This run uses the ASAP7 PDK with modified .lib files. The gates' delay, capacitance and power values were changed, so the results differ from those of the original ASAP7. The other PDK files (.lef, .gds, wire RC) are unchanged.

**src/rtl/conv_pkg.sv**
```systemverilog
// Shared types and pooled-geometry helpers for the CONV layer sequencer
// and the window read-address generator.
package conv_pkg;

    typedef enum logic [2:0] {
        S_IDLE,
        S_BIAS,
        S_RUN,
        S_DRAIN,
        S_NEXT,
        S_DONE
    } state_t;

    localparam int TAPS  = 9;
    localparam int QUADS = 4;

    function automatic int pool_w(input int w);
        return (w - 2) / 2;
    endfunction

    function automatic int pool_h(input int h);
        return (h - 2) / 2;
    endfunction

    function automatic int pool_n(input int w, input int h);
        return pool_w(w) * pool_h(h);
    endfunction

endpackage

```
**src/rtl/conv_layer_sequencer_if.sv**
```systemverilog
// Control/status bundle between the layer controller (master) and
// the CONV layer sequencer (slave).
interface conv_layer_sequencer_if #(
    parameter int AW  = 9,
    parameter int WAW = 10
);
    logic           iSTART;
    logic           iHOLD;
    logic           oBUSY;
    logic           oDONE;
    logic           oBIAS_LD;
    logic [3:0]     oOC;
    logic           oTAP_VALID;
    logic [3:0]     oPOS_I;
    logic [4:0]     oPOS_J;
    logic [1:0]     oQUAD;
    logic [3:0]     oIN_CH;
    logic [3:0]     oTAP;
    logic [WAW-1:0] oWT_ADDR;
    logic           oACC_CLR;
    logic           oACC_LAST;
    logic           oCONV_VALID;
    logic           oPOOL_VALID;
    logic [AW-1:0]  oWR_ADDR;

    modport master (
        output iSTART, iHOLD,
        input  oBUSY, oDONE, oBIAS_LD, oOC, oTAP_VALID,
        input  oPOS_I, oPOS_J, oQUAD, oIN_CH, oTAP, oWT_ADDR,
        input  oACC_CLR, oACC_LAST, oCONV_VALID, oPOOL_VALID,
        input  oWR_ADDR
    );

    modport slave (
        input  iSTART, iHOLD,
        output oBUSY, oDONE, oBIAS_LD, oOC, oTAP_VALID,
        output oPOS_I, oPOS_J, oQUAD, oIN_CH, oTAP, oWT_ADDR,
        output oACC_CLR, oACC_LAST, oCONV_VALID, oPOOL_VALID,
        output oWR_ADDR
    );
endinterface

```
**src/rtl/conv_valid_pipe.sv**
```systemverilog
// Fixed-depth shift register matching the MAC pipeline latency;
// it carries {conv-valid, pool-valid, write address}.
module conv_valid_pipe #(
    parameter int DEPTH = 3,
    parameter int W     = 11
) (
    input  logic         i_clk,
    input  logic         i_rst,
    input  logic [W-1:0] i_d,
    output logic [W-1:0] o_q
);
    logic [W-1:0] r_sr [DEPTH];

    always_ff @(posedge i_clk or posedge i_rst) begin
        if (i_rst) begin
            for (int k = 0; k < DEPTH; k++) r_sr[k] <= '0;
        end else begin
            r_sr[0] <= i_d;
            for (int k = 1; k < DEPTH; k++) r_sr[k] <= r_sr[k-1];
        end
    end

    assign o_q = r_sr[DEPTH-1];
endmodule

```
**src/rtl/conv_layer_sequencer.sv**
```systemverilog
// Schedules one CONV layer over a shared 3x3 MAC: one tap per cycle,
// nested tap < in_ch < quad < pos_i < pos_j, repeated per output channel.
module conv_layer_sequencer
    import conv_pkg::*;
#(
    parameter int WIDTH    = 14,
    parameter int HEIGHT   = 18,
    parameter int IN_CH    = 4,
    parameter int OUT_CH   = 8,
    parameter int PIPE_LAT = 3,
    parameter int AW       = 9,
    parameter int WAW      = 10
) (
    input  logic iCLK,
    input  logic iRST,
    conv_layer_sequencer_if.slave bus
);
    localparam int PW = pool_w(WIDTH);
    localparam int PH = pool_h(HEIGHT);
    localparam int P  = pool_n(WIDTH, HEIGHT);

    if (OUT_CH * P > (1 << AW)) begin : g_bad_aw
        $error("conv_layer_sequencer: OUT_CH*P exceeds AW range");
    end
    if (OUT_CH * IN_CH * TAPS > (1 << WAW)) begin : g_bad_waw
        $error("conv_layer_sequencer: weight space exceeds WAW range");
    end

    state_t         r_state;
    logic           r_busy, r_done, r_bias, r_tv, r_clr, r_last;
    logic [3:0]     r_oc, r_pi, r_ic, r_tap;
    logic [4:0]     r_pj;
    logic [1:0]     r_q;
    logic [2:0]     r_dcnt;
    logic [WAW-1:0] r_wt;
    logic [AW-1:0]  r_wr;

    logic           w_tap_end, w_ic_end, w_q_end, w_pi_end, w_final;
    logic [3:0]     w_tap_n, w_ic_n, w_pi_n;
    logic [4:0]     w_pj_n;
    logic [1:0]     w_q_n;
    logic [WAW-1:0] w_wt_n;
    logic [AW-1:0]  w_wr_n;
    logic           w_clr_n, w_last_n;
    logic [AW+1:0]  w_pipe_d, w_pipe_q;

    // Ripple-carry style counter advance for the tap after the current one.
    always_comb begin
        w_tap_end = (r_tap == 4'(TAPS - 1));
        w_ic_end  = w_tap_end && (r_ic == 4'(IN_CH - 1));
        w_q_end   = w_ic_end && (r_q == 2'(QUADS - 1));
        w_pi_end  = w_q_end && (r_pi == 4'(PW - 1));
        w_final   = w_pi_end && (r_pj == 5'(PH - 1));
        w_tap_n   = w_tap_end ? 4'd0 : r_tap + 4'd1;
        w_ic_n    = !w_tap_end ? r_ic : (w_ic_end ? 4'd0 : r_ic + 4'd1);
        w_q_n     = !w_ic_end ? r_q : (w_q_end ? 2'd0 : r_q + 2'd1);
        w_pi_n    = !w_q_end ? r_pi : (w_pi_end ? 4'd0 : r_pi + 4'd1);
        w_pj_n    = !w_pi_end ? r_pj : (w_final ? 5'd0 : r_pj + 5'd1);
        w_wt_n    = WAW'((32'(r_oc) * 32'(IN_CH) + 32'(w_ic_n))
                    * 32'(TAPS) + 32'(w_tap_n));
        w_wr_n    = AW'(32'(r_oc) * 32'(P) + 32'(w_pj_n) * 32'(PW)
                    + 32'(w_pi_n));
        w_clr_n   = (w_ic_n == 4'd0) && (w_tap_n == 4'd0);
        w_last_n  = (w_ic_n == 4'(IN_CH - 1)) && (w_tap_n == 4'(TAPS - 1));
    end

    always_ff @(posedge iCLK or posedge iRST) begin
        if (iRST) begin
            r_state <= S_IDLE;
            r_busy  <= 1'b0;
            r_done  <= 1'b0;
            r_bias  <= 1'b0;
            r_tv    <= 1'b0;
            r_clr   <= 1'b0;
            r_last  <= 1'b0;
            r_oc    <= '0;
            r_pi    <= '0;
            r_pj    <= '0;
            r_q     <= '0;
            r_ic    <= '0;
            r_tap   <= '0;
            r_dcnt  <= '0;
            r_wt    <= '0;
            r_wr    <= '0;
        end else begin
            r_bias <= 1'b0;
            r_done <= 1'b0;
            unique case (r_state)
                S_IDLE: begin
                    if (bus.iSTART) begin
                        r_state <= S_BIAS;
                        r_busy  <= 1'b1;
                        r_bias  <= 1'b1;
                    end
                end
                S_BIAS: begin
                    r_state <= S_RUN;
                    r_tv    <= 1'b1;
                    r_clr   <= 1'b1;
                    r_last  <= 1'b0;
                    r_wt    <= WAW'(32'(r_oc) * 32'(IN_CH * TAPS));
                    r_wr    <= AW'(32'(r_oc) * 32'(P));
                end
                S_RUN: begin
                    if (bus.iHOLD) begin
                        r_tv <= 1'b0;
                    end else if (w_final) begin
                        r_state <= S_DRAIN;
                        r_tv    <= 1'b0;
                        r_clr   <= 1'b0;
                        r_last  <= 1'b0;
                        r_dcnt  <= '0;
                    end else begin
                        r_tv   <= 1'b1;
                        r_tap  <= w_tap_n;
                        r_ic   <= w_ic_n;
                        r_q    <= w_q_n;
                        r_pi   <= w_pi_n;
                        r_pj   <= w_pj_n;
                        r_wt   <= w_wt_n;
                        r_wr   <= w_wr_n;
                        r_clr  <= w_clr_n;
                        r_last <= w_last_n;
                    end
                end
                S_DRAIN: begin
                    if (r_dcnt == 3'(PIPE_LAT - 1)) r_state <= S_NEXT;
                    else r_dcnt <= r_dcnt + 3'd1;
                end
                S_NEXT: begin
                    r_tap <= '0;
                    r_ic  <= '0;
                    r_q   <= '0;
                    r_pi  <= '0;
                    r_pj  <= '0;
                    if (r_oc == 4'(OUT_CH - 1)) begin
                        r_state <= S_DONE;
                        r_done  <= 1'b1;
                    end else begin
                        r_oc    <= r_oc + 4'd1;
                        r_state <= S_BIAS;
                        r_bias  <= 1'b1;
                    end
                end
                S_DONE: begin
                    r_state <= S_IDLE;
                    r_busy  <= 1'b0;
                    r_oc    <= '0;
                end
                default: r_state <= S_IDLE;
            endcase
        end
    end

    // The MAC pipe cannot stall, so only genuinely issued last taps enter.
    assign w_pipe_d = {r_last & r_tv, r_last & r_tv & (r_q == 2'd3), r_wr};

    conv_valid_pipe #(
        .DEPTH(PIPE_LAT),
        .W    (AW + 2)
    ) u_pipe (
        .i_clk(iCLK),
        .i_rst(iRST),
        .i_d  (w_pipe_d),
        .o_q  (w_pipe_q)
    );

    assign bus.oBUSY       = r_busy;
    assign bus.oDONE       = r_done;
    assign bus.oBIAS_LD    = r_bias;
    assign bus.oOC         = r_oc;
    assign bus.oTAP_VALID  = r_tv;
    assign bus.oPOS_I      = r_pi;
    assign bus.oPOS_J      = r_pj;
    assign bus.oQUAD       = r_q;
    assign bus.oIN_CH      = r_ic;
    assign bus.oTAP        = r_tap;
    assign bus.oWT_ADDR    = r_wt;
    assign bus.oACC_CLR    = r_clr;
    assign bus.oACC_LAST   = r_last;
    assign bus.oCONV_VALID = w_pipe_q[AW+1];
    assign bus.oPOOL_VALID = w_pipe_q[AW];
    assign bus.oWR_ADDR    = w_pipe_q[AW-1:0];
endmodule

```
**src/flat_wrapper.sv**
```systemverilog
// flat-port wrapper written by rule: the top's interface ports become plain ports
module conv_layer_sequencer_flat import conv_pkg::*;
#(
    parameter int WIDTH    = 14,
    parameter int HEIGHT   = 18,
    parameter int IN_CH    = 4,
    parameter int OUT_CH   = 8,
    parameter int PIPE_LAT = 3,
    parameter int AW       = 9,
    parameter int WAW      = 10
)
  (iCLK, iRST, bus_iSTART, bus_iHOLD, bus_oBUSY, bus_oDONE, bus_oBIAS_LD, bus_oOC, bus_oTAP_VALID, bus_oPOS_I, bus_oPOS_J, bus_oQUAD, bus_oIN_CH, bus_oTAP, bus_oWT_ADDR, bus_oACC_CLR, bus_oACC_LAST, bus_oCONV_VALID, bus_oPOOL_VALID, bus_oWR_ADDR);
  conv_layer_sequencer_if #(.AW(AW), .WAW(WAW)) bus_i ();
  input  logic iCLK;
  input  logic iRST;
  input wire logic [$bits(bus_i.iSTART)-1:0] bus_iSTART;
  input wire logic [$bits(bus_i.iHOLD)-1:0] bus_iHOLD;
  output wire logic [$bits(bus_i.oBUSY)-1:0] bus_oBUSY;
  output wire logic [$bits(bus_i.oDONE)-1:0] bus_oDONE;
  output wire logic [$bits(bus_i.oBIAS_LD)-1:0] bus_oBIAS_LD;
  output wire logic [$bits(bus_i.oOC)-1:0] bus_oOC;
  output wire logic [$bits(bus_i.oTAP_VALID)-1:0] bus_oTAP_VALID;
  output wire logic [$bits(bus_i.oPOS_I)-1:0] bus_oPOS_I;
  output wire logic [$bits(bus_i.oPOS_J)-1:0] bus_oPOS_J;
  output wire logic [$bits(bus_i.oQUAD)-1:0] bus_oQUAD;
  output wire logic [$bits(bus_i.oIN_CH)-1:0] bus_oIN_CH;
  output wire logic [$bits(bus_i.oTAP)-1:0] bus_oTAP;
  output wire logic [$bits(bus_i.oWT_ADDR)-1:0] bus_oWT_ADDR;
  output wire logic [$bits(bus_i.oACC_CLR)-1:0] bus_oACC_CLR;
  output wire logic [$bits(bus_i.oACC_LAST)-1:0] bus_oACC_LAST;
  output wire logic [$bits(bus_i.oCONV_VALID)-1:0] bus_oCONV_VALID;
  output wire logic [$bits(bus_i.oPOOL_VALID)-1:0] bus_oPOOL_VALID;
  output wire logic [$bits(bus_i.oWR_ADDR)-1:0] bus_oWR_ADDR;
  assign bus_i.iSTART = bus_iSTART;
  assign bus_i.iHOLD = bus_iHOLD;
  assign bus_oBUSY = bus_i.oBUSY;
  assign bus_oDONE = bus_i.oDONE;
  assign bus_oBIAS_LD = bus_i.oBIAS_LD;
  assign bus_oOC = bus_i.oOC;
  assign bus_oTAP_VALID = bus_i.oTAP_VALID;
  assign bus_oPOS_I = bus_i.oPOS_I;
  assign bus_oPOS_J = bus_i.oPOS_J;
  assign bus_oQUAD = bus_i.oQUAD;
  assign bus_oIN_CH = bus_i.oIN_CH;
  assign bus_oTAP = bus_i.oTAP;
  assign bus_oWT_ADDR = bus_i.oWT_ADDR;
  assign bus_oACC_CLR = bus_i.oACC_CLR;
  assign bus_oACC_LAST = bus_i.oACC_LAST;
  assign bus_oCONV_VALID = bus_i.oCONV_VALID;
  assign bus_oPOOL_VALID = bus_i.oPOOL_VALID;
  assign bus_oWR_ADDR = bus_i.oWR_ADDR;
  conv_layer_sequencer #(.WIDTH(WIDTH), .HEIGHT(HEIGHT), .IN_CH(IN_CH), .OUT_CH(OUT_CH), .PIPE_LAT(PIPE_LAT), .AW(AW), .WAW(WAW)) u_core (.iCLK(iCLK), .iRST(iRST), .bus(bus_i));
endmodule
```
**config.mk**
```make
export PLATFORM = asap7
export DESIGN_NAME = conv_layer_sequencer_flat
export DESIGN_NICKNAME = d
export VERILOG_FILES = /design/src/rtl/conv_pkg.sv /design/src/rtl/conv_layer_sequencer_if.sv /design/src/rtl/conv_valid_pipe.sv /design/src/rtl/conv_layer_sequencer.sv /design/src/flat_wrapper.sv
export SDC_FILE = /design/constraint.sdc
export NUM_CORES = 1
export LEC_CHECK = 0
export BUFFER_PORTS_ARGS = -buffer_cell BUFx2_ASAP7_75t_R
export CORE_UTILIZATION = 32
export CORNER = WC
export DETAILED_ROUTE_END_ITERATION = 10
export HOLD_SLACK_MARGIN = 6.0
export MAX_ROUTING_LAYER = M5
export PLACE_DENSITY = 0.58
export SETUP_SLACK_MARGIN = 20.0
export SYNTH_ARGS = -nofsm -noshare
export SYNTH_HDL_FRONTEND = slang
export SYNTH_HIERARCHICAL = 1
export SYNTH_MINIMUM_KEEP_SIZE = 0
export SYNTH_SLANG_ARGS = --single-unit
export WC_NLDM_LIB_FILES = /design/modified/asap7sc7p5t_AO_RVT_SS_nldm_211120.lib /design/modified/asap7sc7p5t_INVBUF_RVT_SS_nldm_220122.lib /design/modified/asap7sc7p5t_OA_RVT_SS_nldm_211120.lib /design/modified/asap7sc7p5t_SIMPLE_RVT_SS_nldm_211120.lib /design/modified/asap7sc7p5t_SEQ_RVT_SS_nldm_220123.lib
```
**constraint.sdc**
```tcl
# times in ps, capacitances in fF
create_clock -name iCLK -period 1210 [get_ports iCLK]
set_input_delay 60.5 -clock iCLK [delete_from_list [all_inputs] [get_ports iCLK]]
set_output_delay 60.5 -clock iCLK [all_outputs]
set_load 1 [all_outputs]
```
**asap7_excerpts/config.mk**
```make
# Excerpt of asap7/config.mk
# A value set with ?= is a default, which the design's own settings replace.
export DONT_USE_CELLS          = *x1p*_ASAP7* *xp*_ASAP7*
export DONT_USE_CELLS          += SDF* ICG*
export IO_PLACER_H             ?= M4
export IO_PLACER_V             ?= M5
export MIN_ROUTING_LAYER       ?= M2
export MIN_CLK_ROUTING_LAYER   ?= M4
export MAX_ROUTING_LAYER       ?= M7
```
**asap7_excerpts/tech.lef**
```lef
# Excerpt of asap7/lef/asap7_tech_1x_201209.lef
LAYER M1
  TYPE ROUTING ;
  DIRECTION VERTICAL ;
  PITCH 0.036 ;
  WIDTH 0.018 ;
END M1
LAYER M2
  TYPE ROUTING ;
  DIRECTION HORIZONTAL ;
  WIDTH 0.018 ;
  PITCH 0.045 0.036 ;
END M2
LAYER M3
  TYPE ROUTING ;
  DIRECTION VERTICAL ;
  PITCH 0.036 ;
  WIDTH 0.018 ;
END M3
LAYER M4
  TYPE ROUTING ;
  DIRECTION HORIZONTAL ;
  PITCH 0.048 ;
  WIDTH 0.024 ;
END M4
LAYER M5
  TYPE ROUTING ;
  DIRECTION VERTICAL ;
  PITCH 0.048 ;
  WIDTH 0.024 ;
END M5
LAYER M6
  TYPE ROUTING ;
  DIRECTION HORIZONTAL ;
  PITCH 0.064 ;
  WIDTH 0.032 ;
END M6
LAYER M7
  TYPE ROUTING ;
  DIRECTION VERTICAL ;
  PITCH 0.064 ;
  WIDTH 0.032 ;
  TYPE ROUTING ;
  DIRECTION VERTICAL ;
END M7
# Excerpt of asap7/lef/asap7sc7p5t_28_R_1x_220121a.lef
SITE asap7sc7p5t
  CLASS CORE ;
  SIZE 0.054 BY 0.270 ;
END asap7sc7p5t
```
**asap7_excerpts/setRC.tcl**
```tcl
# Excerpt of asap7/setRC.tcl
# Resistance in kohm and capacitance in fF, per um of wire. Final timing uses extracted values instead.
set_layer_rc -layer M2 -resistance 4.62311E-02 -capacitance 1.84542E-01
set_layer_rc -layer M3 -resistance 3.63251E-02 -capacitance 1.53955E-01
set_layer_rc -layer M4 -resistance 2.03083E-02 -capacitance 1.89434E-01
set_layer_rc -layer M5 -resistance 1.93005E-02 -capacitance 1.71593E-01
set_layer_rc -layer M6 -resistance 1.18619E-02 -capacitance 1.76146E-01
set_layer_rc -layer M7 -resistance 1.25311E-02 -capacitance 1.47030E-01
set_wire_rc -signal -resistance 3.23151E-02 -capacitance 1.73323E-01
set_wire_rc -clock -resistance 5.13971E-02 -capacitance 1.44549E-01
```
**asap7_excerpts/modified/cells.lib**
```liberty
/* modified .lib (not the original values) */
/* Excerpt of the modified library that the flow read. It holds, for a selection of cell families,
   the type with the most instances after synthesis of the first run. Some cells of the worst setup
   path after synthesis of the first run are included. Some of that path's arcs have their delay
   table, with only the index points near the path's slews and loads. Of an arc's conditions, only
   those that set its delay on the path are kept. Further tables are examples, with their first few
   index points only. Units and nominal conditions, the same in each file, are given once. Other
   cells, attributes and tables are omitted. */
/* /design/modified/asap7sc7p5t_AO_RVT_SS_nldm_211120.lib (modified) */
library (asap7sc7p5t_AO_RVT_SS_nldm_211120) {
  delay_model : table_lookup;
  capacitive_load_unit (1,ff);
  leakage_power_unit : "1pW";
  time_unit : "1ps";
  voltage_unit : "1V";
  input_threshold_pct_fall : 50;
  input_threshold_pct_rise : 50;
  nom_voltage : 0.63;
  output_threshold_pct_fall : 50;
  output_threshold_pct_rise : 50;
  slew_lower_threshold_pct_fall : 10;
  slew_lower_threshold_pct_rise : 10;
  slew_upper_threshold_pct_fall : 90;
  slew_upper_threshold_pct_rise : 90;
  lu_table_template (delay_template_7x7_x1) {
    variable_1 : input_net_transition;
    variable_2 : total_output_net_capacitance;
  }
  power_lut_template (power_template_7x7_x1) {
    variable_1 : input_transition_time;
    variable_2 : total_output_net_capacitance;
  }
  cell (AO21x1_ASAP7_75t_R) {
    area : 0.08748;
    leakage_power () {
      value : 2840.11;
    }
    pin (Y) {
      direction : output;
      function : "(A1 * A2) + (B)";
      timing () {
        related_pin : "A2";
        timing_sense : positive_unate;
        timing_type : combinational;
        cell_rise (delay_template_7x7_x1) {
          index_1 ("40, 80");
          index_2 ("0.72, 1.44");
          values ( \
            "35.8446, 41.2582", \
            "43.5841, 49.1002" \
          );
        }
      }
      internal_power () {
        related_pin : "B";
        when : "(!A1 * !A2)";
        rise_power (power_template_7x7_x1) {
          index_1 ("5, 10");
          index_2 ("0.72, 1.44, 2.88");
          values ( \
            "0.0817417, 0.0844232, 0.0864725", \
            "0.0793739, 0.0821592, 0.0844022" \
          );
        }
      }
    }
    pin (A1) {
      direction : input;
      capacitance : 0.463055;
    }
    pin (A2) {
      direction : input;
      capacitance : 0.475427;
    }
    pin (B) {
      direction : input;
      capacitance : 0.476227;
    }
  }
}
/* /design/modified/asap7sc7p5t_INVBUF_RVT_SS_nldm_220122.lib (modified) */
library (asap7sc7p5t_INVBUF_RVT_SS_nldm_211120) {
  lu_table_template (delay_template_7x7_x1) {
    variable_1 : input_net_transition;
    variable_2 : total_output_net_capacitance;
  }
  cell (BUFx2_ASAP7_75t_R) {
    area : 0.0729;
    leakage_power () {
      value : 1923.62;
    }
    pin (Y) {
      direction : output;
      function : "A";
    }
    pin (A) {
      direction : input;
      capacitance : 0.501435;
    }
  }
  cell (BUFx4f_ASAP7_75t_R) {
    area : 0.11664;
    pin (Y) {
      direction : output;
      function : "A";
      timing () {
        related_pin : "A";
        timing_sense : positive_unate;
        timing_type : combinational;
        cell_fall (delay_template_7x7_x1) {
          index_1 ("10, 20, 40");
          index_2 ("5.76, 11.52");
          values ( \
            "35.3001, 43.8173", \
            "39.2517, 47.7684", \
            "46.8647, 55.3752" \
          );
        }
      }
    }
    pin (A) {
      direction : input;
      capacitance : 0.939126;
    }
  }
  cell (INVx1_ASAP7_75t_R) {
    area : 0.04374;
    leakage_power () {
      value : 1598.18;
    }
    pin (Y) {
      direction : output;
      function : "!A";
    }
    pin (A) {
      direction : input;
      capacitance : 0.503526;
    }
  }
  cell (INVx2_ASAP7_75t_R) {
    area : 0.05832;
    pin (Y) {
      direction : output;
      function : "!A";
      timing () {
        related_pin : "A";
        timing_sense : negative_unate;
        timing_type : combinational;
        cell_rise (delay_template_7x7_x1) {
          index_1 ("20, 40, 80");
          index_2 ("2.88, 5.76");
          values ( \
            "20.3581, 30.1021", \
            "27.345, 37.9727", \
            "36.5933, 51.5584" \
          );
        }
      }
    }
    pin (A) {
      direction : input;
      capacitance : 0.965143;
    }
  }
}
/* /design/modified/asap7sc7p5t_OA_RVT_SS_nldm_211120.lib (modified) */
library (asap7sc7p5t_OA_RVT_SS_nldm_211120) {
  lu_table_template (delay_template_7x7_x1) {
    variable_1 : input_net_transition;
    variable_2 : total_output_net_capacitance;
  }
  cell (OA211x2_ASAP7_75t_R) {
    area : 0.11664;
    leakage_power () {
      value : 4893.49;
    }
    pin (Y) {
      direction : output;
      function : "(A1 * B * C) + (A2 * B * C)";
      timing () {
        related_pin : "A2";
        timing_sense : positive_unate;
        timing_type : combinational;
        cell_rise (delay_template_7x7_x1) {
          index_1 ("20, 40, 80");
          index_2 ("1.44, 2.88");
          values ( \
            "38.2177, 44.1744", \
            "43.9973, 49.9381", \
            "53.6705, 59.7392" \
          );
        }
      }
    }
    pin (A1) {
      direction : input;
      capacitance : 0.429892;
    }
    pin (A2) {
      direction : input;
      capacitance : 0.457333;
    }
    pin (B) {
      direction : input;
      capacitance : 0.346695;
    }
    pin (C) {
      direction : input;
      capacitance : 0.356398;
    }
  }
}
/* /design/modified/asap7sc7p5t_SIMPLE_RVT_SS_nldm_211120.lib (modified) */
library (asap7sc7p5t_SIMPLE_RVT_SS_nldm_211120) {
  lu_table_template (delay_template_7x7_x1) {
    variable_1 : input_net_transition;
    variable_2 : total_output_net_capacitance;
  }
  power_lut_template (power_template_7x7_x1) {
    variable_1 : input_transition_time;
    variable_2 : total_output_net_capacitance;
  }
  cell (AND3x1_ASAP7_75t_R) {
    area : 0.08748;
    leakage_power () {
      value : 2683.88;
    }
    pin (Y) {
      direction : output;
      function : "(A * B * C)";
      timing () {
        related_pin : "C";
        timing_sense : positive_unate;
        timing_type : combinational;
        cell_rise (delay_template_7x7_x1) {
          index_1 ("20, 40");
          index_2 ("2.88, 5.76");
          values ( \
            "41.7854, 56.5885", \
            "44.7316, 59.5365" \
          );
        }
      }
    }
    pin (A) {
      direction : input;
      capacitance : 0.526721;
    }
    pin (B) {
      direction : input;
      capacitance : 0.490688;
    }
    pin (C) {
      direction : input;
      capacitance : 0.489929;
    }
  }
  cell (FAx1_ASAP7_75t_R) {
    area : 0.20412;
    leakage_power () {
      value : 3218.96;
    }
    pin (CON) {
      direction : output;
      function : "(!A * !B) + (!A * !CI) + (!B * !CI)";
      timing () {
        related_pin : "CI";
        timing_sense : negative_unate;
        timing_type : combinational;
        when : "(A * !B)";
        cell_fall (delay_template_7x7_x1) {
          index_1 ("5, 10, 20");
          index_2 ("0.72, 1.44, 2.88");
          values ( \
            "13.5948, 18.0173, 26.7135", \
            "14.7009, 19.1414, 27.9137", \
            "16.9193, 21.3294, 30.1027" \
          );
        }
      }
    }
    pin (SN) {
      direction : output;
      function : "(A * B * !CI) + (A * !B * CI) + (!A * B * CI) + (!A * !B * !CI)";
    }
    pin (A) {
      direction : input;
      capacitance : 1.31151;
    }
    pin (B) {
      direction : input;
      capacitance : 1.43502;
    }
    pin (CI) {
      direction : input;
      capacitance : 1.08896;
    }
  }
  cell (NAND2x1_ASAP7_75t_R) {
    area : 0.08748;
    leakage_power () {
      value : 2019.4;
    }
    pin (Y) {
      direction : output;
      function : "(!A) + (!B)";
      timing () {
        related_pin : "B";
        timing_sense : negative_unate;
        timing_type : combinational;
        cell_fall (delay_template_7x7_x1) {
          index_1 ("20, 40");
          index_2 ("1.44, 2.88");
          values ( \
            "10.3927, 14.2036", \
            "13.5962, 18.3551" \
          );
        }
      }
    }
    pin (A) {
      direction : input;
      capacitance : 0.832409;
    }
    pin (B) {
      direction : input;
      capacitance : 0.832;
    }
  }
  cell (NOR2x1_ASAP7_75t_R) {
    area : 0.08748;
    leakage_power () {
      value : 2164.05;
    }
    pin (Y) {
      direction : output;
      function : "(!A * !B)";
    }
    pin (A) {
      direction : input;
      capacitance : 1.00602;
    }
    pin (B) {
      direction : input;
      capacitance : 1.02255;
    }
  }
  cell (NOR2x2_ASAP7_75t_R) {
    area : 0.1458;
    pin (Y) {
      direction : output;
      function : "(!A * !B)";
      timing () {
        related_pin : "A";
        timing_sense : negative_unate;
        timing_type : combinational;
        cell_rise (delay_template_7x7_x1) {
          index_1 ("20, 40");
          index_2 ("1.44, 2.88, 5.76");
          values ( \
            "16.7363, 21.0931, 29.6454", \
            "20.1756, 25.3224, 34.4088" \
          );
        }
      }
    }
    pin (A) {
      direction : input;
      capacitance : 1.93684;
    }
    pin (B) {
      direction : input;
      capacitance : 2.06213;
    }
  }
  cell (OR3x1_ASAP7_75t_R) {
    area : 0.08748;
    leakage_power () {
      value : 2271.29;
    }
    pin (Y) {
      direction : output;
      function : "(A) + (B) + (C)";
      timing () {
        related_pin : "A";
        timing_sense : positive_unate;
        timing_type : combinational;
        cell_rise (delay_template_7x7_x1) {
          index_1 ("5, 10");
          index_2 ("0.72, 1.44");
          values ( \
            "13.2831, 16.6481", \
            "14.4872, 17.8689" \
          );
        }
      }
      internal_power () {
        related_pin : "C";
        rise_power (power_template_7x7_x1) {
          index_1 ("5, 10");
          index_2 ("0.72, 1.44, 2.88");
          values ( \
            "0.110247, 0.114201, 0.117321", \
            "0.108044, 0.111999, 0.115328" \
          );
        }
      }
    }
    pin (A) {
      direction : input;
      capacitance : 0.510736;
    }
    pin (B) {
      direction : input;
      capacitance : 0.47514;
    }
    pin (C) {
      direction : input;
      capacitance : 0.475624;
    }
  }
  cell (TIEHIx1_ASAP7_75t_R) {
    area : 0.04374;
    leakage_power () {
      value : 2.31347;
    }
    pin (H) {
      direction : output;
      function : "1";
    }
  }
  cell (XNOR2x2_ASAP7_75t_R) {
    area : 0.16038;
    leakage_power () {
      value : 7412.71;
    }
    pin (Y) {
      direction : output;
      function : "(A * B) + (!A * !B)";
    }
    pin (A) {
      direction : input;
      capacitance : 0.830016;
    }
    pin (B) {
      direction : input;
      capacitance : 0.790088;
    }
  }
  cell (XOR2x2_ASAP7_75t_R) {
    area : 0.16038;
    pin (Y) {
      direction : output;
      function : "(A * !B) + (!A * B)";
      timing () {
        related_pin : "A";
        timing_sense : negative_unate;
        timing_type : combinational;
        when : "B";
        cell_rise (delay_template_7x7_x1) {
          index_1 ("10, 20, 40");
          index_2 ("1.44, 2.88, 5.76");
          values ( \
            "55.5818, 62.2941, 73.9732", \
            "59.3388, 66.1122, 77.7926", \
            "66.2738, 73.0388, 84.716" \
          );
        }
      }
    }
    pin (A) {
      direction : input;
      capacitance : 0.779475;
    }
    pin (B) {
      direction : input;
      capacitance : 0.829064;
    }
  }
}
/* /design/modified/asap7sc7p5t_SEQ_RVT_SS_nldm_220123.lib (modified) */
library (asap7sc7p5t_SEQ_RVT_SS_nldm_220123) {
  lu_table_template (delay_template_7x7) {
    variable_1 : input_net_transition;
    variable_2 : total_output_net_capacitance;
  }
  power_lut_template (passive_power_template_7x1) {
    variable_1 : input_transition_time;
  }
  cell (DFFASRHQNx1_ASAP7_75t_R) {
    area : 0.37908;
    leakage_power () {
      value : 5606.15;
    }
    pin (QN) {
      direction : output;
      function : "IQN";
      timing () {
        related_pin : "CLK";
        timing_sense : non_unate;
        timing_type : rising_edge;
        cell_fall (delay_template_7x7) {
          index_1 ("5, 10, 20");
          index_2 ("0.72, 1.44, 2.88");
          values ( \
            "68.2935, 76.2436, 88.3099", \
            "69.8508, 77.8189, 89.8875", \
            "72.9972, 80.9452, 93.0181" \
          );
        }
      }
    }
    pin (CLK) {
      direction : input;
      capacitance : 0.377564;
      internal_power () {
        when : "(!D * !RESETN * !SETN * !QN)";
        rise_power (passive_power_template_7x1) {
          index_1 ("5, 10, 20");
          values ( \
            "0.231372, 0.229659, 0.226945" \
          );
        }
      }
    }
    pin (D) {
      direction : input;
      capacitance : 0.459196;
    }
    pin (RESETN) {
      direction : input;
      capacitance : 0.612502;
    }
    pin (SETN) {
      direction : input;
      capacitance : 0.892977;
    }
    ff (IQN,IQNN) {
      clear : "!SETN";
      clocked_on : "CLK";
      next_state : "!D";
      preset : "!RESETN";
    }
  }
}
```
The following results are with the modified .lib, not the original.
Use of the excerpt's cells after synthesis of the first run --
Cells by type:
- DFFASRHQNx1 | count 87, total area 32.980 µm²
- AO21x1 | count 62, total area 5.424 µm²
- INVx1 | count 59, total area 2.581 µm²
- BUFx2 | count 36, total area 2.624 µm²
- OR3x1 | count 34, total area 2.974 µm²
- AND3x1 | count 33, total area 2.887 µm²
- NAND2x1 | count 26, total area 2.274 µm²
- XNOR2x2 | count 17, total area 2.726 µm²
- OA211x2 | count 17, total area 1.983 µm²
- NOR2x1 | count 17, total area 1.487 µm²
- FAx1 | count 9, total area 1.837 µm²
- INVx2 | count 8, total area 0.467 µm²
- XOR2x2 | count 7, total area 1.123 µm²
- BUFx4f | count 4, total area 0.467 µm²
- NOR2x2 | count 2, total area 0.292 µm²
- TIEHIx1 | count 2, total area 0.087 µm²
- types not in the excerpt (30) | count 173, total area 19.945 µm²
- all cells | count 593, total area 82.158 µm²

Cell delays on the worst setup path before layout of the first run --
Ideal clock, no wire load.
Start of the path: path type reg2reg, clock arrival at the launching flip-flop 0.0 ps
Arcs:
- DFFASRHQNx1 | timing arc CLK->QN, transitions rise->fall, input slew 0.0 ps, fanout 2, load 1.38 fF, arc delay 74.0 ps
- BUFx4f | timing arc A->Y, transitions fall->fall, input slew 37.4 ps, fanout 10, load 8.13 fF, arc delay 49.4 ps
- NOR2x2 | timing arc A->Y, transitions fall->rise, input slew 30.1 ps, fanout 5, load 2.60 fF, arc delay 22.3 ps
- AND3x1 | timing arc C->Y, transitions rise->rise, input slew 25.7 ps, fanout 6, load 3.27 fF, arc delay 44.6 ps
- AO21x1 | timing arc A2->Y, transitions rise->rise, input slew 43.0 ps, fanout 1, load 0.83 fF, arc delay 37.3 ps
- NAND2x1 | timing arc B->Y, transitions rise->fall, input slew 20.3 ps, fanout 2, load 2.26 fF, arc delay 12.6 ps
- FAx1 | timing arc B->SN, transitions fall->fall, input slew 16.2 ps, fanout 4, load 2.84 fF, arc delay 85.2 ps
- INVx2 | timing arc A->Y, transitions fall->rise, input slew 66.1 ps, fanout 8, load 5.01 fF, arc delay 43.3 ps
- XNOR2x2 | timing arc A->Y, transitions rise->fall, input slew 53.4 ps, fanout 2, load 1.79 fF, arc delay 75.1 ps
- XOR2x2 | timing arc A->Y, transitions fall->rise, input slew 23.8 ps, fanout 2, load 1.19 fF, arc delay 59.5 ps
- AND2x2 | timing arc B->Y, transitions rise->rise, input slew 20.8 ps, fanout 1, load 1.09 fF, arc delay 24.7 ps
- FAx1 | timing arc CI->CON, transitions rise->fall, input slew 12.6 ps, fanout 2, load 1.18 fF, arc delay 18.1 ps
- XOR2x2 | timing arc A->Y, transitions fall->rise, input slew 29.1 ps, fanout 1, load 1.28 fF, arc delay 61.8 ps
- XNOR2x1 | timing arc B->Y, transitions rise->rise, input slew 21.5 ps, fanout 1, load 0.46 fF, arc delay 34.9 ps
- OA211x2 | timing arc A2->Y, transitions rise->rise, input slew 23.0 ps, fanout 1, load 0.47 fF, arc delay 35.1 ps
- AO21x2 | timing arc B->Y, transitions rise->rise, input slew 15.0 ps, fanout 1, load 0.46 fF, arc delay 23.0 ps
At the end point: arrival time 700.9 ps, required time 1181.2 ps, slack 480.2 ps

The following results are with the modified .lib, not the original.
==> impl_metrics.csv, run 1 <==
group,metric,value,unit
cts,cts_resized,0,
routing,drt-total-wl,1.61,mm
job,max_cap_violations,0,
timing,worst_slew_pin_slew,239,ps
cts,cts_buffers,9,
timing,fin_crit,830,ps
hold_path,hold_class,"input port to asynchronous set/reset pin",
critical_path,crit_cells,14,
global_routing,gr-usage-all-layers,7.99,%
floorplanning,dieArea,325,µm²
timing,rsz0062_at_grt,"false",
cells_and_area,final_layout_size_suffix_gt1_share,31.9,%
cts,postCtsSetupBuffers,0,
floorplanning,pin_count,54,
synth,synth_compound_area_share,19.7,%
routing,wl_m3,806,µm
synth,ys_seq_area_share,40.1,%
timing,slew_violations,0,
global_routing,grt_pass1_vias,4823,
global_routing,grt_start_max_net_pins,35,
routing,drc,0,
routing,vias_per_cell,6.59,
critical_path,r2r-end,"u_core/bus.oWT_ADDR[5]",
critical_path,crit_type,"register to register",
cells_and_area,syn_to_final_growth,11.6,%
synth,synth.avg_cell_area,0.139,µm²
cts,cts_tree,"done",
critical_path,r2r_cells,14,
place,place.gp.congestion,0.596,
timing,fmax,1200,MHz
timing,slew_headroom,25.2,%
critical_path,slowest_stage,"DFFASRHQNx1",
critical_path,critPathMaxStageDelay,138,ps
place,port_buffers,53,
floorplanning,dieWidth,18.0,µm
synth,yosys.area_share.simple,19.6,%
critical_path,cp-startpoint,"u_core/bus.oTAP[0]",
critical_path,worst_ep_arrival_time,914,ps
routing,dr_wl_m4,108,µm
timing,fin_hold_ws,17.4,ps
cts,root_buffer,"BUFx4",
critical_path,reg2reg_from,"u_core/bus.oTAP[0]",
cts,path_clk_slew,50,ps
critical_path,end_kind,"register",
synth,synth_comb_area_leader,"compound AO/OA/AOI/OAI gates",
run_status,status,"finished, final reports clean",
cts,cts_sinks,87,
floorplanning,die_h,18.0,µm
timing,fin_tns_setup,0,ps
cells_and_area,antennaDiodeCount,0,
critical_path,rrSetupSlack,380,ps
critical_path,critPathMaxFanout,11,
synth,syn_area,82.2,µm²
cts,insertion_delay,109,ps
routing,first_iter_violations,157,
synth,ys_types,46,
routing,vias,5401,
global_routing,grt_pass1_wl,2.52,mm
power_and_ir_drop,ir_drop,0.655,mV
routing,wire_per_inst,1.96,µm
cells_and_area,fill_cells,1281,
timing,fin_skew,10.6,ps
routing,wl_m2,658,µm
floorplanning,start_util,32.3,%
critical_path,cp_data_required_time,1294,ps
timing,hold_violations,0,
synth,synth_cells,593,
critical_path,crit_end,"u_core/bus.oWT_ADDR[5]",
cts,clockBufferDepth,2,
synth,ys_ff_latch,87,
global_routing,grt-ovfl-total,0,
synth,ys_warn_count,34,
critical_path,cp_top_family,"XOR/XNOR gates",
floorplanning,std_cell_rows,59,
cts,htreeDepth,3,
routing,ant_nets,0,
power_and_ir_drop,p_per_area,1830,mW/mm²
power_and_ir_drop,p_leak,1800,nW
synth,synth_xor_area_share,5.54,%
critical_path,path_buf_inv,1,
critical_path,path_cells,"AND3x4 > AND3x1 > AO21x1 > NAND2x1 > FAx1 > INVx2 > XNOR2x2 > XOR2x2 > AND2x2 > FAx1 > XOR2x2 > XNOR2x1 > OA211x2 > AO21x2",
floorplanning,coreArea,255,µm²
place,dpl.hpwl,1.19,mm
critical_path,critPathLaunchType,"register",
cells_and_area,fin_nets,710,
timing,fin_crit_sh,68.6,%
routing,drt-pass1-iter-count,3,
synth,synthAdderAreaFrac,3.03,%
timing,finalSetupViolCount,0,
cell type report:
type                    count  area [µm²]  share of cell area, %
tie cells                  87        3.81                   4.15
clock inverters             6        1.33                   1.45
repair buffers             57        4.16                   4.53
inverters                 102        5.61                   6.12
multi-input cells         353        39.3                   42.8
flip-flops and latches     87        33.0                   36.0
clock buffers              10        1.12                   1.22
well taps                 118        3.44                   3.75
metal layers:
| metal | global-route usage, % | part of all wire, % |
|---|---|---|
| M2 | 14.8 | 41 |
| M3 | 12.1 | 50 |
| M7 | - | 0 |
| M5 | 1.68 | 2.4 |
| M4 | 1.44 | 6.7 |
| M6 | - | 0 |
timing repair:
action,in CTS,in global routing
hold buffers,3,0
endpoints found under the hold margin,55,0
endpoints found under the setup margin,0,0
worst min-delay path by stage:
stage               slack (ps)                endpoint                   start  depth (start not counted)
detailed placement          63    u_core/u_pipe/o_q[9]  u_core/u_pipe/r_sr[20]                          1
floorplan                   60  u_core/u_pipe/r_sr[23]          u_core/r_wr[1]                          1
finish                      17          u_core/r_wr[1]                    iRST                          3
global route                15     u_core/bus.oBIAS_LD              bus_iSTART                          3
global placement            62   u_core/u_pipe/o_q[10]  u_core/u_pipe/r_sr[21]                          1
CTS                         17          u_core/r_wr[1]                    iRST                          3
cell families (layout without fill, tap and decap cells):
group | after synthesis | after routing
fa+ha+maj | 14 | 14
other cells | 2 | 87
simple gates | 166 | 166
buf+inv | 151 | 175
compound gates | 145 | 145
xor+xnor | 28 | 28
flops | 87 | 87
cell usage after synthesis (all sizes together):
master     count  area share [%]
AND5           4            0.78
NOR3           3            0.59
AND2          17             2.0
AND3          34             3.8
XNOR2         21             4.2
OR3           34             3.6
AO22           4            0.64
XOR2           7             1.4
OAI21         17             2.4
NOR2          19             2.2
NAND3          3            0.75
AOI22          2            0.35
AOI21          6            0.85
DFFASRHQN     87              40
INV          102             6.8
AO32           1            0.14
NAND2         26             2.8
TIEHI          2            0.11
BUF           49             5.1
OA31           3            0.80
AO221          5            0.89
AO31           4             1.1
OA211         17             2.4
OA21          17             2.1
OR2            9            0.96
AND4           7            0.92
FA             9             2.2
OR5            2            0.30
AOI211         5             1.1
AO21          64             6.9
MAJ            5            0.80
OR4            8            0.99
through the flow:
stage          std cells  util [%]  power [W]  setup slack (ps)  instance area (µm²)
6_report             820      36.0   0.000168               380                 91.7
5_1_grt              820      36.0   0.000174               348                 91.7
4_1_cts              820      36.0   0.000169               381                 91.7
3_5_place_dp         801      35.0   0.000121               394                 89.0
3_3_place_gp         801      35.0   0.000121               408                 89.0
2_1_floorplan        678         -   0.000115               480                 85.9
registers in the layout, summed over array words and instances, names as in the netlist:
| signal | count |
|---|---|
| u_core/bus.oACC_CLR | 1 |
| u_core/bus.oACC_LAST | 1 |
| u_core/bus.oBIAS_LD | 1 |
| u_core/bus.oBUSY | 1 |
| u_core/bus.oDONE | 1 |
| u_core/bus.oIN_CH | 4 |
| u_core/bus.oOC | 4 |
| u_core/bus.oPOS_I | 4 |
| u_core/bus.oPOS_J | 5 |
| u_core/bus.oQUAD | 2 |
| u_core/bus.oTAP | 4 |
| u_core/bus.oTAP_VALID | 1 |
| u_core/bus.oWT_ADDR | 10 |
| u_core/r_dcnt | 3 |
| u_core/r_state | 3 |
| u_core/r_wr | 9 |
| u_core/u_pipe/o_q | 11 |
| u_core/u_pipe/r_sr | 22 |
cell usage in the layout, fill, tap and decap left out, drive strengths merged, types with 19 or more instances in the layout:
cell       Yosys  layout
AND3          34      34
AO21          64      64
BUF           49      67
DFFASRHQN     87      87
INV          102     105
NAND2         26      26
NOR2          19      19
OR3           34      34
TIEHI          2      87
XNOR2         21      21
where the power goes:
part / switching, W / total, W / internal (W)
clock network: 0.0000246 / 0.0000477 / 0.0000231
logic: 0.0000240 / 0.0000560 / 0.0000305
registers: 0.00000811 / 0.0000639 / 0.0000555
worst reg2reg max path, stage by stage, from the launching register on:
cell and delay, ps:
DFFASRHQNx1 138, AND3x4 58, AND3x1 52, AO21x1 41, NAND2x1 13, FAx1 97
INVx2 61, XNOR2x2 82, XOR2x2 61, AND2x2 26, FAx1 19, XOR2x2 62
XNOR2x1 35, OA211x2 35, AO21x2 25
Note: power is estimated with default switching activity, not from simulation.
==> run 2: changes to the inputs <==
--- a/config.mk
+++ b/config.mk
@@ -11,7 +11,7 @@
 export DETAILED_ROUTE_END_ITERATION = 10
 export HOLD_SLACK_MARGIN = 6.0
 export MAX_ROUTING_LAYER = M5
-export PLACE_DENSITY = 0.58
+export PLACE_DENSITY = 0.6
 export SETUP_SLACK_MARGIN = 20.0
 export SYNTH_ARGS = -nofsm -noshare
 export SYNTH_HDL_FRONTEND = slang
==> constraint.sdc (replaced) <==
# times in ps, capacitances in fF
create_clock -name iCLK -period 710 [get_ports iCLK]
set_input_delay 35.5 -clock iCLK [delete_from_list [all_inputs] [get_ports iCLK]]
set_output_delay 35.5 -clock iCLK [all_outputs]
set_load 1 [all_outputs]
The following results are with the modified .lib, not the original.
==> run 2 against run 1 <==
  * Combinational power is 120% higher
  * Sequential power is 60% higher
  * Global-route usage is 0.18 points higher
  * Highest routed layer unchanged
  * Sequential share of layout area is 1.3 points lower
  * Design area is 3.7% higher
  * Critical path depth is 2 higher
  * Largest cell class unchanged
  * Core utilization is 1.3 points higher
  * Clock-buffer cell count stayed put
  * Cell count is 5.9% higher
  * Register-to-register slack worse by 370 ps
  * Non-clock buffer count is 48 higher
==> impl_metrics.csv, run 2 (synthesized netlist as in run 1, its figures left out) <==
group,metric,value,unit
cts,cts_sinks,87,
place,dpl-instance-area,91.3,µm²
run_status,status,"finished, final reports clean",
power_and_ir_drop,switching_power,0.0000988,W
routing,drt-total-wl,1.64,mm
cells_and_area,ff_latch_area,33.0,µm²
timing,worst_slew_pin_slew,240,ps
cells_and_area,syn_to_final_growth,15.7,%
place,post-place-ws,15.1,ps
routing,vias,5584,
cts,htreeDepth,3,
global_routing,grt_start_max_net_pins,34,
critical_path,critPathLaunchType,"register",
timing,slew_headroom,25.1,%
cells_and_area,multiInputGateArea,39.4,µm²
timing,final.setup.worst_slack,13.7,ps
critical_path,reg2reg_from,"u_core/bus.oTAP[2]",
routing,drt-pass1-iter-count,4,
critical_path,cp_data_required_time,793,ps
timing,fin_crit_sh,98.1,%
cells_and_area,final_layout_size_suffix_gt1_share,36.5,%
place,port_buffers,53,
power_and_ir_drop,power_frac_seq,34.1,%
floorplanning,coreArea,255,µm²
timing,hold_violations,0,
power_and_ir_drop,totalPowerFinal,0.000298,W
critical_path,r2r-end,"u_core/bus.oWT_ADDR[8]",
cts,path_clk_slew,48,ps
cells_and_area,antennaDiodeCount,0,
power_and_ir_drop,ir_drop,0.930,mV
cells_and_area,final_common_cell,"BUFx2",
cells_and_area,largest_reg_flops,22,
power_and_ir_drop,p_leak,1870,nW
place,dpl.hpwl,1.25,mm
global_routing,grt_pass1_vias,5013,
critical_path,cp-startpoint,"u_core/bus.oTAP[2]",
timing,fin_crit,696,ps
critical_path,crit_end,"u_core/bus.oWT_ADDR[8]",
routing,ant_nets,0,
cells_and_area,fill_cells,1324,
critical_path,crit_type,"register to register",
critical_path,r2r_cells,16,
global_routing,gr-usage-all-layers,8.17,%
floorplanning,dieWidth,18.0,µm
critical_path,critPathMaxFanout,5,
floorplanning,pin_count,54,
floorplanning,dieArea,325,µm²
routing,drc,0,
critical_path,rrSetupSlack,14,ps
power_and_ir_drop,swShare,33.1,%
critical_path,worst_ep_arrival_time,780,ps
power_and_ir_drop,p_per_area,3140,mW/mm²
floorplanning,die_h,18.0,µm
cts,insertion_delay,108,ps
timing,finalSetupViolCount,0,
power_and_ir_drop,p_comb_share,41.1,%
cts,cts_tree,"done",
floorplanning,start_util,32.3,%
hold_path,hold_class,"input port to asynchronous set/reset pin",
place,place.gp.congestion,0.573,
floorplanning,std_cell_rows,59,
cells_and_area,top_register,"u_core/u_pipe/r_sr",
global_routing,grt_pass1_wl,2.58,mm
timing,fmax,1440,MHz
job,max_cap_violations,0,
critical_path,end_kind,"register",
routing,first_iter_violations,149,
cells_and_area,design_area,95.1,µm²
routing,wire_per_inst,1.89,µm
cells_and_area,fin_nets,758,
power_and_ir_drop,intPower,0.000198,W
timing,slew_violations,0,
cells_and_area,final_cell_mix,"102 x BUFx2, 87 x DFFASRHQNx1, 87 x TIEHIx1, 62 x AO21x1, 58 x INVx1",
cts,cts_buffers,9,
power_and_ir_drop,clkPwrFrac,24.8,%
timing,fin_skew,9.20,ps
cts,clockBufferDepth,2,
global_routing,grt-ovfl-total,0,
cts,root_buffer,"BUFx4",
timing,rsz0062_at_grt,"true",
routing,vias_per_cell,6.43,
## run 2: worst min-delay path by stage
stage | startpoint | to | slack, ps
after global routing | bus_iSTART | u_core/r_state[0] | 10
after global placement | u_core/u_pipe/r_sr[20] | u_core/u_pipe/o_q[9] | 62
after floorplan | iRST | u_core/u_pipe/o_q[0] | 46
final | iRST | u_core/r_wr[3] | 10
after detailed placement | u_core/u_pipe/r_sr[22] | u_core/u_pipe/r_sr[11] | 63
after CTS | iRST | u_core/r_wr[3] | 11
## run 2: worst max-delay path: stages, from the launching register on
cell and delay (ps):
DFFASRHQNx1 100, BUFx6f 41, NAND3x2 19, OA31x2 40
OAI21x1 15, FAx1 32, XNOR2x2 75, OR3x1 40
AO22x1 42, AO21x1 32, AO22x2 41, AO21x1 34
MAJx2 27, AND2x4 21, FAx1 32, AO221x1 49
OA21x2 30
## run 2: cell type report
class / count / share of cell area, %
timing repair buffer: 105 / 8.23
clock inverter: 6 / 1.12
multi-input combinational: 353 / 41.4
inverter: 102 / 5.90
sequential: 87 / 34.7
tap: 118 / 3.62
clock buffer: 10 / 1.04
tie: 87 / 4.00
## run 2: what timing repair did
action                                  in CTS  in global routing
endpoints found under the setup margin       2                  3
hold buffers                                 6                  0
pin swaps                                    6                  1
setup buffers                               12                  3
gates cloned                                 0                  0
gates resized for setup                      0                  1
endpoints found under the hold margin       65                  0
## run 2: power groups by stage
stage               combinational [W]  clock [W]  sequential (W)
floorplan                   0.0000924          0        0.000102
CTS                          0.000121  0.0000751        0.000102
detailed placement           0.000109          0        0.000106
finish                       0.000123  0.0000740        0.000102
global placement             0.000108          0        0.000106
global route                 0.000129  0.0000789        0.000102
## run 2: per-stage QoR
step	setup TNS, ps	instances	utilization, %	hold WS, ps
5_1_grt	-9.55	868	37.3	10.5
4_1_cts	0	865	37.2	10.9
3_5_place_dp	0	831	35.8	62.7
3_3_place_gp	0	831	35.8	62.4
2_1_floorplan	-5.03	678	-	45.6
6_report	0	868	37.3	10.4
## run 2: layer usage
metal | track usage, % | wire length (µm)
M2 | 14.7 | 660
M3 | 12.9 | 834
M4 | 1.40 | 111
M5 | 1.58 | 37
M6 | - | 0
M7 | - | 0
==> run 3: changes to the inputs <==
--- a/config.mk
+++ b/config.mk
@@ -6,12 +6,14 @@
 export NUM_CORES = 1
 export LEC_CHECK = 0
 export BUFFER_PORTS_ARGS = -buffer_cell BUFx2_ASAP7_75t_R
+export CELL_PAD_IN_SITES_DETAIL_PLACEMENT = 1
+export CELL_PAD_IN_SITES_GLOBAL_PLACEMENT = 1
 export CORE_UTILIZATION = 32
 export CORNER = WC
 export DETAILED_ROUTE_END_ITERATION = 10
 export HOLD_SLACK_MARGIN = 6.0
 export MAX_ROUTING_LAYER = M5
-export PLACE_DENSITY = 0.6
+export PLACE_DENSITY_LB_ADDON = 0.1
 export SETUP_SLACK_MARGIN = 20.0
 export SYNTH_ARGS = -nofsm -noshare
 export SYNTH_HDL_FRONTEND = slang
The following results are with the modified .lib, not the original.
==> run 3 against run 2 <==
  * Worst setup slack lost 12 ps
  * Design area shrank 0.86%
  * Total power is essentially flat
  * Flip-flop and latch count is the same
  * Combinational power shrank 6%
  * Clock power grew 8.2%
  * Register-to-register slack lost 12 ps
  * Non-clock buffer count shrank 9
==> impl_metrics.csv, run 3 (synthesized netlist as in run 1, its figures left out) <==
group,metric,value,unit
timing,worst_slew_pin_slew,252,ps
critical_path,critPathLaunchType,"register",
timing,fin_hold_ws,14.5,ps
timing,finalSetupViolCount,0,
critical_path,reg2reg_from,"u_core/bus.oTAP[0]",
power_and_ir_drop,ir_drop,1.09,mV
cts,cts_sinks,87,
critical_path,critPathMaxFanout,5,
critical_path,worst_ep_arrival_time,792,ps
power_and_ir_drop,p_per_area,3170,mW/mm²
cts,cts_buffers,9,
place,dpl.hpwl,1.43,mm
cells_and_area,largest_reg_flops,22,
global_routing,grt-ovfl-total,0,
floorplanning,die_h,18.0,µm
cells_and_area,fin_nets,749,
floorplanning,pin_count,54,
cells_and_area,final_layout_size_suffix_gt1_share,35.8,%
cells_and_area,top_register,"u_core/u_pipe/r_sr",
cells_and_area,syn_to_final_growth,14.7,%
cells_and_area,final_core_util,37.0,%
timing,rsz0062_at_grt,"true",
cells_and_area,final_cell_mix,"93 x BUFx2, 87 x DFFASRHQNx1, 87 x TIEHIx1, 62 x AO21x1, 58 x INVx1",
timing,fmax,1410,MHz
routing,ant_nets,0,
routing,drt-total-wl,1.90,mm
cells_and_area,fill_cells,1552,
timing,slew_violations,0,
routing,drc,0,
cts,htreeDepth,3,
routing,vias_per_cell,6.70,
timing,fin_crit,708,ps
cts,path_clk_slew,49,ps
routing,dr_wl_m4,91,µm
timing,hold_violations,0,
cells_and_area,final_common_cell,"BUFx2",
place,dp.cells,827,
critical_path,cp_data_required_time,794,ps
floorplanning,std_cell_rows,59,
routing,wl_m2,812,µm
critical_path,end_kind,"register",
critical_path,rrSetupSlack,2,ps
power_and_ir_drop,p_leak,1860,nW
timing,fin_skew,9.12,ps
global_routing,gr-usage-all-layers,9.43,%
global_routing,grt_pass1_wl,2.97,mm
critical_path,r2r-end,"u_core/bus.oWT_ADDR[8]",
routing,drt-pass1-iter-count,4,
routing,first_iter_violations,85,
global_routing,grt_start_max_net_pins,40,
place,place.gp.congestion,0.593,
hold_path,hold_class,"input port to register",
cts,clockBufferDepth,2,
routing,wire_per_inst,2.21,µm
routing,wl_m3,949,µm
cts,insertion_delay,108,ps
place,port_buffers,53,
global_routing,grt_pass1_vias,5469,
critical_path,r2r_cells,16,
routing,vias,5752,
floorplanning,coreArea,255,µm²
critical_path,crit_type,"register to register",
cts,root_buffer,"BUFx4",
floorplanning,dieArea,325,µm²
critical_path,crit_end,"u_core/bus.oWT_ADDR[8]",
floorplanning,start_util,32.3,%
job,max_cap_violations,0,
cells_and_area,finalNonFillerCells,859,
timing,slew_headroom,21.4,%
critical_path,cp-startpoint,"u_core/bus.oTAP[0]",
run_status,status,"finished, final reports clean",
cts,cts_tree,"done",
floorplanning,dieWidth,18.0,µm
cells_and_area,antennaDiodeCount,0,
timing,fin_crit_sh,99.8,%
run 3: per-stage QoR:
stage	TNS [ps]	setup slack [ps]	power [W]	cell area, µm²
final	0	1.55	0.000299	94.3
after detailed placement	0	5.00	0.000215	91.0
after global placement	0	15.2	0.000214	91.0
after global routing	-22.8	-21.1	0.000311	94.3
after floorplan	-5.03	-5.03	0.000195	85.9
after CTS	0	4.27	0.000297	94.0
run 3: what timing repair did:
item	CTS	global route
endpoints found under the hold margin	53	0
hold buffers	6	0
endpoints found under the setup margin	2	3
setup buffers	6	4
pin swaps	8	11
gates resized for setup	1	0
run 3: final cells by class:
| cell class | count | area, µm² | area share (%) |
|---|---|---|---|
| multi-input combinational | 353 | 39.4 | 41.7 |
| tap | 118 | 3.44 | 3.65 |
| timing repair buffer | 96 | 7.10 | 7.53 |
| sequential | 87 | 33.0 | 35.0 |
| inverter | 102 | 5.61 | 5.96 |
| clock buffer | 10 | 1.12 | 1.19 |
| tie | 87 | 3.81 | 4.04 |
| clock inverter | 6 | 0.846 | 0.897 |
run 3: worst min path at each step:
stage / start / to / slack, ps / depth (start not counted)
floorplan: iRST / u_core/u_pipe/o_q[0] / 46 / 1
global placement: u_core/u_pipe/r_sr[28] / u_core/u_pipe/r_sr[17] / 63 / 1
detailed placement: u_core/r_wr[8] / u_core/u_pipe/r_sr[30] / 63 / 1
CTS: bus_iSTART / u_core/r_state[0] / 11 / 5
global route: bus_iSTART / u_core/r_state[0] / 9 / 5
finish: bus_iSTART / u_core/r_state[0] / 15 / 5
run 3: report_power, final:
part           leakage [nW]  internal [W]  switching, W
registers               246     0.0000946    0.00000751
logic                  1570     0.0000638     0.0000508
clock network          44.0     0.0000387     0.0000413
total                  1860      0.000197     0.0000997
run 3: metal layers:
metal	global-route usage, %	vias up	part of all wire [%]
M6	-	0	0
M7	-	-	0
M2	17.0	3372	43
M5	1.81	0	2.3
M1	-	2122	-
M4	1.45	46	4.8
M3	14.9	212	50
run 3: critical path, stage by stage, from the launching register on:
cell         delay (ps)
DFFASRHQNx1         104
BUFx6f               43
NAND3x2              15
OA31x2               41
OAI21x1              17
FAx1                 35
XNOR2x2              76
OR3x1                40
AO22x1               42
AO21x1               32
AO22x2               41
AO21x1               34
MAJx2                27
AND2x4               21
FAx1                 34
AO221x1              50
OA21x2               30
